### config.mk
export PLATFORM = ihp-sg13g2
export DESIGN_NAME = fetch_irq_unit
export DESIGN_NICKNAME = d
export VERILOG_FILES = /design/src/rtl/fetch_irq_unit.sv
export SDC_FILE = /design/constraint.sdc
export NUM_CORES = 1
export LEC_CHECK = 0
export CORE_ASPECT_RATIO = 1.1
export CORE_UTILIZATION = 30
export CTS_CLUSTER_DIAMETER = 200
export CTS_CLUSTER_SIZE = 6
export DETAILED_ROUTE_END_ITERATION = 7
export DONT_BUFFER_PORTS = 1
export GPL_TIMING_DRIVEN = 1
export HOLD_SLACK_MARGIN = 0.03
export PLACE_DENSITY = 0.56
export SLEW_MARGIN = 10
export SYNTH_ARGS = -nofsm -noshare
export SYNTH_HDL_FRONTEND = slang
export SYNTH_SLANG_ARGS = --single-unit
export TNS_END_PERCENT = 5
### constraint.sdc
create_clock -name clk -period 1.55 [get_ports clk]
set_input_delay 0.2325 -clock clk [delete_from_list [all_inputs] [get_ports clk]]
set_output_delay 0.2325 -clock clk [all_outputs]
set_load 0.01 [all_outputs]
### src/rtl/fetch_irq_unit.sv
// rtl/fetch_irq_unit.sv - instruction fetch stage with PC, IF/ID latch and interrupt entry sequencing
// Optional interrupt support is enabled with `define FETCH_IRQ_EN; without it only RUN exists.
module fetch_irq_unit #(
  parameter logic [31:0] RESET_PC     = 32'd32,
  parameter logic [31:0] INT_PC       = 32'd0,
  parameter int unsigned DRAIN_CYCLES = 4
) (
  input  logic        clk,
  input  logic        reset,
  input  logic        interrupt,
  input  logic        stall,
  input  logic        branch_taken,
  input  logic [31:0] branch_target,
  input  logic        rti_done,
  input  logic [31:0] rti_pc,
  output logic [31:0] imem_addr,
  input  logic [15:0] imem_data,
  output logic [15:0] instr_out,
  output logic [31:0] pc_out,
  output logic        valid_out,
  output logic        int_push,
  output logic [31:0] int_ret_pc,
  output logic        in_isr
);

  localparam logic [15:0] NOP = 16'h0000;

  logic [31:0] pc;
  logic [31:0] pc_next;
  logic [15:0] instr_next;
  logic [31:0] pc_out_next;
  logic        valid_next;

  assign imem_addr = pc;

`ifdef FETCH_IRQ_EN
  typedef enum logic [1:0] {RUN, DRAIN, PUSH, ISR} state_t;

  localparam logic [3:0] DRAIN_LAST = 4'(DRAIN_CYCLES - 1);

  state_t      state, state_next;
  logic        pending, pending_next;
  logic [3:0]  count, count_next;
  logic [31:0] ret_pc, ret_pc_next;
  logic        req;

  // a request arriving this cycle is treated as already pending
  assign req        = pending | interrupt;
  assign int_push   = (state == PUSH);
  assign in_isr     = (state == ISR);
  assign int_ret_pc = ret_pc;

  // state and datapath registers
  always_ff @(posedge clk) begin
    if (reset) begin
      state     <= RUN;
      pc        <= RESET_PC;
      pending   <= 1'b0;
      count     <= 4'd0;
      ret_pc    <= 32'd0;
      instr_out <= NOP;
      pc_out    <= 32'd0;
      valid_out <= 1'b0;
    end else begin
      state     <= state_next;
      pc        <= pc_next;
      pending   <= pending_next;
      count     <= count_next;
      ret_pc    <= ret_pc_next;
      instr_out <= instr_next;
      pc_out    <= pc_out_next;
      valid_out <= valid_next;
    end
  end

  // next-state: redirect beats interrupt entry, which beats stall, which beats advance
  always_comb begin
    state_next   = state;
    pc_next      = pc;
    pending_next = req;
    count_next   = count;
    ret_pc_next  = ret_pc;
    instr_next   = instr_out;
    pc_out_next  = pc_out;
    valid_next   = valid_out;
    case (state)
      RUN, ISR: begin
        if (state == ISR && rti_done) begin
          pc_next    = rti_pc;
          instr_next = NOP;
          valid_next = 1'b0;
          state_next = RUN;
        end else if (branch_taken) begin
          pc_next    = branch_target;
          instr_next = NOP;
          valid_next = 1'b0;
        end else if (state == RUN && req && !stall) begin
          ret_pc_next  = pc;
          instr_next   = NOP;
          valid_next   = 1'b0;
          count_next   = DRAIN_LAST;
          pending_next = 1'b0;
          state_next   = DRAIN;
        end else if (!stall) begin
          instr_next  = imem_data;
          pc_out_next = pc;
          valid_next  = 1'b1;
          pc_next     = pc + 32'd1;
        end
      end
      DRAIN: begin
        // redirects here belong to the instruction frozen at entry and are dropped
        if (!stall) begin
          instr_next = NOP;
          valid_next = 1'b0;
          if (count == 4'd0) state_next = PUSH;
          else               count_next = count - 4'd1;
        end
      end
      PUSH: begin
        instr_next = NOP;
        valid_next = 1'b0;
        pc_next    = INT_PC;
        state_next = ISR;
      end
      default: state_next = RUN;
    endcase
  end
`else
  logic        unused_irq;
  logic [35:0] unused_cfg;

  assign unused_irq = ^{interrupt, rti_done, rti_pc};
  assign unused_cfg = {INT_PC, 4'(DRAIN_CYCLES)};
  assign int_push   = 1'b0;
  assign int_ret_pc = 32'd0;
  assign in_isr     = 1'b0;

  // PC and IF/ID registers
  always_ff @(posedge clk) begin
    if (reset) begin
      pc        <= RESET_PC;
      instr_out <= NOP;
      pc_out    <= 32'd0;
      valid_out <= 1'b0;
    end else begin
      pc        <= pc_next;
      instr_out <= instr_next;
      pc_out    <= pc_out_next;
      valid_out <= valid_next;
    end
  end

  // redirect beats stall, which beats advance
  always_comb begin
    pc_next     = pc;
    instr_next  = instr_out;
    pc_out_next = pc_out;
    valid_next  = valid_out;
    if (branch_taken) begin
      pc_next    = branch_target;
      instr_next = NOP;
      valid_next = 1'b0;
    end else if (!stall) begin
      instr_next  = imem_data;
      pc_out_next = pc;
      valid_next  = 1'b1;
      pc_next     = pc + 32'd1;
    end
  end
`endif

endmodule

==> results of run 1 <==
Yosys cell counts (4+ instances only):
cell,n,share of area
a21oi_1,69,0.083
a221oi_1,4,0.0077
and2_1,11,0.013
buf_1,59,0.057
dfrbpq_1,81,0.53
inv_1,10,0.0072
mux2_1,4,0.0096
nand2_1,105,0.10
nand2b_1,19,0.023
nand3_1,16,0.019
nand4_1,14,0.020
nor2_1,13,0.012
nor2b_1,4,0.0048
nor3_1,7,0.0084
nor4_1,4,0.0058
o21ai_1,20,0.024
xnor2_1,9,0.017
xor2_1,14,0.027
report_power, final:
group,switching (mW),total [mW],internal (mW)
Clock,0.725,2.30,1.57
Combinational,0.190,0.290,0.100
Sequential,0.0539,2.98,2.93
Total,0.969,5.57,4.60
layout by cell type (no fill, tap or decap), types with 4 or more instances in the layout:
master | synthesis | layout
buf_16 | 0 | 16
tiehi | 1 | 81
buf_1 | 59 | 49
buf_2 | 1 | 6
a21oi_1 | 69 | 69
inv_1 | 10 | 25
dlygate4sd3_1 | 0 | 14
nor3_1 | 7 | 7
xor2_1 | 14 | 14
nor2b_1 | 4 | 4
dfrbpq_1 | 81 | 81
mux2_1 | 4 | 4
nand2_1 | 105 | 105
xnor2_1 | 9 | 9
a221oi_1 | 4 | 4
nand3_1 | 16 | 16
nand2b_1 | 19 | 19
tielo | 1 | 34
o21ai_1 | 20 | 20
nor2_1 | 13 | 13
nor4_1 | 4 | 4
and2_1 | 11 | 11
nand4_1 | 14 | 14
worst max-delay path by stage:
stage | end | cells after the start | start
after floorplan | imem_addr[22] | 7 | imem_addr[2]
after global placement | imem_addr[28] | 6 | imem_addr[4]
after detailed placement | imem_addr[28] | 6 | imem_addr[4]
after CTS | imem_addr[28] | 6 | imem_addr[4]
after global routing | imem_addr[21] | 7 | imem_addr[4]
final | imem_addr[28] | 6 | imem_addr[12]
stage by stage:
stage / hold slack [ns] / cells / instance area, um2
after floorplan: 0.298 / 595 / 8380
after global placement: 0.307 / 581 / 8260
after detailed placement: 0.311 / 581 / 8260
after CTS: 0.0330 / 626 / 9300
after global routing: 0.0305 / 635 / 9390
final: 0.0287 / 635 / 9390
metal layers:
layer | wire [um] | share of wire | track usage
Metal2 | 9760 | 0.53 | 0.160
Metal3 | 8570 | 0.46 | 0.107
Metal4 | 213 | 0.011 | 0.000955
Metal5 | 0 | 0 | 0
repair_timing:
action | in CTS | in global routing
endpoints found under the setup margin | 0 | 1
hold buffers | 13 | 1
endpoints found under the hold margin | 41 | 1
setup buffers | 0 | 2
logic make-up after synthesis:
kind of cell	after synthesis	share of synthesized area
other	2	0.00192
xor gates and xnor gates	23	0.0442
and+or+nand+nor	206	0.233
buffers and inverters	72	0.0701
DFF	81	0.525
muxes	4	0.00960
AOI/OAI and AO/OA	94	0.116
state kept, by name, indices dropped and copies added (netlist names):
name / cells
imem_addr: 32
valid_out: 1
instr_out: 16
pc_out: 32
critical path, stage by stage (launching register included):
cell and delay (ns):
dfrbpq_1 0.27, nand2_1 0.20, nor4_2 0.17, buf_1 0.22, nand4_1 0.18, mux2_1 0.17
nor3_2 0.08
area by class of cell:
cell class,instances,area (um2),share of cell area
Timing Repair Buffer,70,653,0.0696
Inverter,10,54.4,0.00580
Clock inverter,15,81.6,0.00870
Clock buffer,17,749,0.0798
Tie cell,115,835,0.0889
Multi-Input combinational cell,327,3040,0.324
Sequential cell,81,3970,0.423
==> impl_results.md, run 1 <==
* Post-DRT Antenna Nets at 0
* Startpoint Class: flip-flop
* Max Freq at between 0.7 and 0.8 GHz
* CTS buffer count at 17
* Clock sinks at 81
* Share of cells above drive strength 1 at 0.0472
* Num ports at approximately 200
* Fin crit share at 0.910
* Ant diodes at 0
* CP max FO at 8
* Min setup slack post-route at around 0.14 ns
* GRT Total Usage at 0.0657
* Setup WS pre-CTS at approximately 0.14 ns
* TritonCTS clock tree: built
* Pwr Density at 594 nW/um2
* WHS Endpoint: valid_out
* # H-tree levels at 4
* Vias in the first global route at 3533
* Resized cells post-CTS at 0
* Worst r2r src: imem_addr[12]
* Status: complete, but fails checks
* Crit Reg-Reg Endpoint: imem_addr[28]
* Fin nets at approximately 700
* Number of synthesis warnings at 1
* Final Setup Violations at 0
* Hold Vio Cnt, Final at 0
* RSZ-0062 raised after global routing: false
* Initial DRC count at approximately 150
* Design Power at about 5.6 mW
* Fillers at about 1500
* Clock Tree Root: buf_8
* HP Start: stall
* Grt total ovfl at 0
* Clock slew at reported path FFs at around 0.030 ns
* Wirelength per Cell at about 29 um
* Die X at between 150 and 200 um
* CP Capture Type: flip-flop
* Clk Latency, worst-skew pair at 0.30 ns
* Fin. max-slew vios at 0
* Area growth from synthesis to layout at 24.2%
* Static Leak at about 990 nW
* Slew @ Worst Pin at roughly 0.43 ns
* Core ar. at 24500 um2
* First-pass iteration count of the detailed router at 6
* Distinct cells, synth at 32
* Synthesized area per cell at approximately 16 um2
* Die area at around 38000 um2
* # rows at 43
* Largest net degree at the start of global routing at 41
* Hold path cells at 1
* Pins over their fanout limit at 1
* Final min period at 1.41 ns
* DPL Wire Length at roughly 14 mm
* MaxCap Viol Count at 0
* Vias/cell at ~5.4
* Relative slew slack at 0.829
* Antenna violations before repair at 0
* CTS max path bufs at 2
* Arrival time at the worst endpoint at between 1.5 and 2 ns
* Initial Util at 0.308
* Placer Congestion at 0.557
* Via Count at roughly 3400
* Global-route wire length before repair at approximately 27 mm
* Tapcells at 0
* Top_reg_cell synth: dfrbpq_1
* Required time of the critical path at ~1.7 ns
* FF-to-FF path depth at 6
* Register area share after synthesis at 0.525
* Worst Hold Class: in -> reg
* Final TNS setup at 0 ns
* Failing checks: max-fanout violations
* Reg-to-reg slack, setup at ~0.14 ns
* Die height at 201 um
* Final setup skew at 0.00299 ns
* Peak supply drop at between 10 and 15 mV
* Register bit total from synthesis at ~80
* Crit Path Category: reg -> reg
* Syn Inst Count at just under 500
* Post-Syn Area at approximately 7600 um2
* PortBufs at 0
* Final routed DRC violation total at 0
* Fin util at 0.383
* DRT Wirelength at 18.5 mm
(Power assumes the default switching activity.)
==> run 2: changes to the inputs <==
==> constraint.sdc (replaced) <==
create_clock -name clk -period 1.55 [get_ports clk]
set_input_delay 0.0775 -clock clk [delete_from_list [all_inputs] [get_ports clk]]
set_output_delay 0.0775 -clock clk [all_outputs]
set_load 0.01 [all_outputs]
==> run 2 against run 1 <==
Effect of this change: the run still ends with max-fanout violations unresolved; combinational power rose by 31%; clock power hardly changed; routed wire length up 6.5%; largest cell class unchanged.
==> impl_results.md, run 2 (same netlist as run 1, synthesis figures left out) <==
* Clk Latency, worst-skew pair at between 0.3 and 0.4 ns
* Initial DRC count at about 250
* Placer Congestion at about 0.56
* Crit Reg-Reg Endpoint: imem_addr[28]
* HP Start: branch_taken
* Internal power at ~4.7 mW
* Delay-heaviest family, CP: simple AND/OR/NAND/NOR gates
* Final Setup Violations at 0
* Routed length on Metal2 at between 10 and 15 mm
* CP max stage delay at around 0.27 ns
* CTS buffer count at 17
* Initial Util at 0.308
* DPL Wire Length at 14.0 mm
* Relative slew slack at 0.810
* Share of cells above drive strength 1 at 0.0364
* Placed cell count at roughly 580
* Max Freq at 0.717 GHz
* Die area at around 38000 um2
* Final min period at about 1.4 ns
* Wirelength per Cell at 28.8 um
* Clock slew at reported path FFs at 0.03 ns
* Reg power frac at 0.527
* Area growth from synthesis to layout at 33.6%
* Die X at ~190 um
* Reg-to-reg slack, setup at around 0.16 ns
* Post-DRT Antenna Nets at 0
* Antenna violations before repair at 0
* FF-to-FF path depth at 6
* Startpoint Class: flip-flop
* Metal3 wire length at around 9.0 mm
* Status: complete, but fails checks
* Critical Path, Cell by Cell: nand4_1, buf_1, nor3_1, nand4_1, mux2_1, nor3_2
* Clock Tree Root: buf_8
* Slew @ Worst Pin at between 0.4 and 0.5 ns
* Most used cell, CP: nand4_1
* Fin util at 0.412
* CTS max path bufs at 2
* Num ports at between 200 and 250
* Clock sinks at 81
* Ant diodes at 0
* Clock power share at 0.406
* Crit Path Category: reg -> reg
* Hold path cells at 3
* Crit path buf inv count at 1
* Pwr Density at ~560 nW/um2
* # rows at 43
* Static Leak at approximately 950 nW
* First-pass iteration count of the detailed router at 5
* Final TNS setup at 0 ns
* Required time of the critical path at 1.72 ns
* Psw at approximately 1 mW
* Most common cell after layout, fill and taps aside: nand2_1
* Failing checks: max-fanout violations
* Fin nets at about 760
* Fin. max-slew vios at 0
* Core ar. at 24500 um2
* Fin crit share at 0.900
* Via Count at around 3700
* Grt total ovfl at 0
* Vias/cell at around 5.4
* TritonCTS clock tree: built
* CP Capture Type: flip-flop
* Vias in the first global route at around 3700
* Worst r2r src: imem_addr[4]
* Worst Hold Class: in -> reg
* Largest net degree at the start of global routing at between 40 and 50
* Global-route wire length before repair at approximately 28 mm
* Sw frac at 0.177
* Die height at 201 um
* Final routed DRC violation total at 0
* PortBufs at 0
* Tapcells at 0
* Design Power at between 5 and 6 mW
* Hold Vio Cnt, Final at 0
* Fillers at about 1500
* DRT Wirelength at slightly below 20 mm
* CP max FO at 5
* Arrival time at the worst endpoint at ~1.6 ns
* WHS Endpoint: instr_out[9]
* WHS at 0.0498 ns
* GRT Total Usage at 0.0694
* Combinational share of power at 0.067
* Final Non-Filler Cells at a little under 700
* Final setup skew at 0.0101 ns
* RSZ-0062 raised after global routing: false
* Peak supply drop at between 6 and 7 mV
* Pins over their fanout limit at 1
* # H-tree levels at 4
* MaxCap Viol Count at 0
* CP max stage cell: nor3_1
* Most frequent cells in the layout: nand2_1, dfrbpq_1, tiehi, a21oi_1, buf_1
* WL Metal4 at between 400 and 500 um
## run 2: layout make-up
class	count	area (um2)	share of cell area
clock buffers	17	749	0.0742
clock inverters	15	81.6	0.00809
inverters	10	54.4	0.00539
multi-input cells	327	3040	0.302
flip-flops and latches	81	3970	0.393
tie cells	115	835	0.0827
repair buffers	121	1360	0.135
## run 2: what timing repair did
action | in CTS | in global routing
endpoints found under the hold margin | 81 | 0
setup buffers | 0 | 0
hold buffers | 53 | 0
setup endpoints to repair | 0 | 0
gates resized for setup | 0 | 0
## run 2: how the worst max path moves through the flow
| stage | startpoint | end | slack (ns) | depth (start not counted) |
|---|---|---|---|---|
| 6_report | imem_addr[4] | imem_addr[28] | 0.16 | 6 |
| 5_1_grt | imem_addr[4] | imem_addr[28] | 0.02 | 6 |
| 4_1_cts | imem_addr[4] | imem_addr[28] | 0.13 | 6 |
| 3_5_place_dp | imem_addr[4] | imem_addr[28] | 0.17 | 6 |
| 3_3_place_gp | imem_addr[12] | imem_addr[28] | 0.17 | 6 |
| 2_1_floorplan | imem_addr[2] | imem_addr[22] | 0.28 | 7 |
## run 2: tightest hold or removal path: cells and delay by family
kind	cells	cell delay, ns
AND/OR/NAND/NOR	1	0.14
AO/OA/AOI/OAI	1	0.06
buffers and inverters	1	0.04
## run 2: per-layer routing
metal,track usage,part of all wire
Metal2,0.166,0.52
Metal3,0.115,0.46
Metal4,0.00239,0.023
Metal5,0,0
## run 2: metrics by stage
stage | cell area, um2 | setup WS (ns)
floorplan | 8380 | 0.280
global placement | 8260 | 0.167
detailed placement | 8260 | 0.173
CTS | 9960 | 0.126
global route | 10100 | 0.0187
finish | 10100 | 0.155
## run 2: power by group through the flow
stage          combinational (mW)  clock, mW  sequential [mW]
4_1_cts                     0.366       2.36             2.98
3_3_place_gp                0.241          0             3.01
5_1_grt                     0.426       2.46             2.99
3_5_place_dp                0.247          0             3.01
6_report                    0.380       2.30             2.98
2_1_floorplan               0.192          0             3.01
==> run 3: changes to the inputs <==
Settings changed: CORE_UTILIZATION 30 to 25, PLACE_DENSITY 0.56 to 0.5.
==> run 3 against run 2 <==
Effect of this change: the flow still finishes with violations (max-fanout violations); clock skew increased by 0.0054 ns; die area rose by 16%; largest power group unchanged; setup slack improved by 0.0074 ns; clock power about the same.
==> impl_results.md, run 3 (same netlist as run 1, synthesis figures left out) <==
* DPL Wire Length at 14.8 mm
* Final min period at 1.39 ns
* Worst Hold Class: in -> reg
* Fillers at 1889
* Required time of the critical path at 1.72 ns
* Pins over their fanout limit at 1
* Clock Tree Root: buf_8
* Fin crit share at 0.895
* Core ar. at approximately 29000 um2
* Clock slew at reported path FFs at roughly 0.030 ns
* First-pass iteration count of the detailed router at 4
* Largest net degree at the start of global routing at 45
* Crit path buf inv count at 1
* CP max stage cell: dfrbpq_1
* Sequential cell area at a little under 4000 um2
* # H-tree levels at 4
* TritonCTS clock tree: built
* Clock sinks at roughly 80
* Tapcells at 0
* Arrival time at the worst endpoint at ~1.6 ns
* Via Count at ~3700
* HP Start: reset
* MaxCap Viol Count at 0
* Crit. Startpoint: imem_addr[12]
* Die area at roughly 44000 um2
* CTS max path bufs at 2
* Vias in the first global route at between 3000 and 4000
* Fin nets at roughly 760
* Static Leak at roughly 1300 nW
* Initial Util at 0.258
* Delay-heaviest family, CP: simple AND/OR/NAND/NOR gates
* Final TNS setup at 0 ns
* CP max stage delay at about 0.26 ns
* Fin. max-slew vios at 0
* # rows at 47
* Final setup skew at between 0.015 and 0.02 ns
* Max Freq at just over 0.7 GHz
* Hold Vio Cnt, Final at 0
* Final Setup Violations at 0
* Initial DRC count at around 160
* CTS buffer count at 17
* Grt total ovfl at 0
* Antenna violations before repair at 0
* DP Area at roughly 8300 um2
* Placer Congestion at 0.529
* Most frequent cells in the layout: nand2_1, dfrbpq_1, tiehi, a21oi_1, buf_1
* GRT Total Usage at 0.0594
* Final instance area at approximately 10000 um2
* Post-DRT Antenna Nets at 0
* Cell depth of the worst setup path at 6
* Die X at 201 um
* Most common cell after layout, fill and taps aside: nand2_1
* Startpoint Class: flip-flop
* Wirelength per Cell at ~29 um
* Clk Latency, worst-skew pair at 0.31 ns
* Die height at roughly 220 um
* CP max FO at 8
* Area of the multi-input gates at 3050 um2
* Hold path cells at 3
* Num ports at 201
* Share of cells above drive strength 1 at 0.0435
* DRT Wirelength at just over 20 mm
* CP Capture Type: flip-flop
* Crit Path Category: reg -> reg
* FF-to-FF path depth at 6
* Final routed DRC violation total at 0
* Pwr Density at roughly 560 nW/um2
* Failing checks: max-fanout violations
* Relative slew slack at 0.875
* RSZ-0062 raised after global routing: false
* Ant diodes at 0
* Critical Path, Cell by Cell: nand2_1, nor4_2, buf_1, nand4_1, mux2_1, nor3_2
* Status: complete, but fails checks
* Slew @ Worst Pin at 0.313 ns
* Global-route wire length before repair at about 28 mm
* Vias/cell at ~5.3
* Area growth from synthesis to layout at 34.3%
* Worst r2r src: imem_addr[12]
* Peak supply drop at 18.5 mV
* PortBufs at 0
[run 3: changes by cell type in the layout (fill, tap and decap cells not counted), sizes merged]
cell  previous run  this run
buf             85        88
[run 3: layout make-up]
type	count	share of cell area
multi-input combinational	327	0.300
clock buffer	17	0.0739
inverter	10	0.00536
tie	115	0.0823
timing repair buffer	124	0.139
clock inverter	15	0.00805
sequential	81	0.391
[run 3: layer usage]
layer,track usage,wire [um],part of all wire,vias to the layer above
Metal5,0,2,0.000099,-
Metal4,0,194,0.0096,2
Metal3,0.0986,9410,0.47,42
Metal2,0.142,10600,0.52,1681
Metal1,-,-,-,1934
[run 3: per-stage QoR]
step                hold slack (ns)  total power, mW  utilization  worst slack (ns)  cells
detailed placement            0.158             3.26        0.282             0.108    583
finish                       0.0283             5.68        0.346             0.163    689
CTS                          0.0493             5.73        0.340            0.0563    668
floorplan                     0.187             3.20            -             0.280    595
global placement              0.151             3.25        0.282             0.124    583
global route                 0.0490             5.89        0.346            0.0114    689
[run 3: timing repair]
item	CTS	global route
resized for setup	0	2
endpoints found under the hold margin	81	0
setup buffers	0	1
endpoints found under the setup margin	0	6
hold buffers	53	0
[run 3: final timing paths]
path | to | slack [ns]
worst max-delay path | imem_addr[28] | 0.16
worst min-delay path | instr_out[13] | 0.03
worst max register to register | imem_addr[28] | 0.16
worst min register to register | instr_out[0] | 0.33
[run 3: worst register-to-register path, stage by stage (launching register included)]
cell and delay, ns:
dfrbpq_1 0.26, nand2_1 0.19, nor4_2 0.16, buf_1 0.21, nand4_1 0.18, mux2_1 0.17, nor3_2 0.08
[run 3: where the power goes]
group	total (mW)	internal, mW	switching [mW]
combinational	0.378	0.157	0.221
sequential	2.98	2.93	0.0560
clock	2.32	1.57	0.745
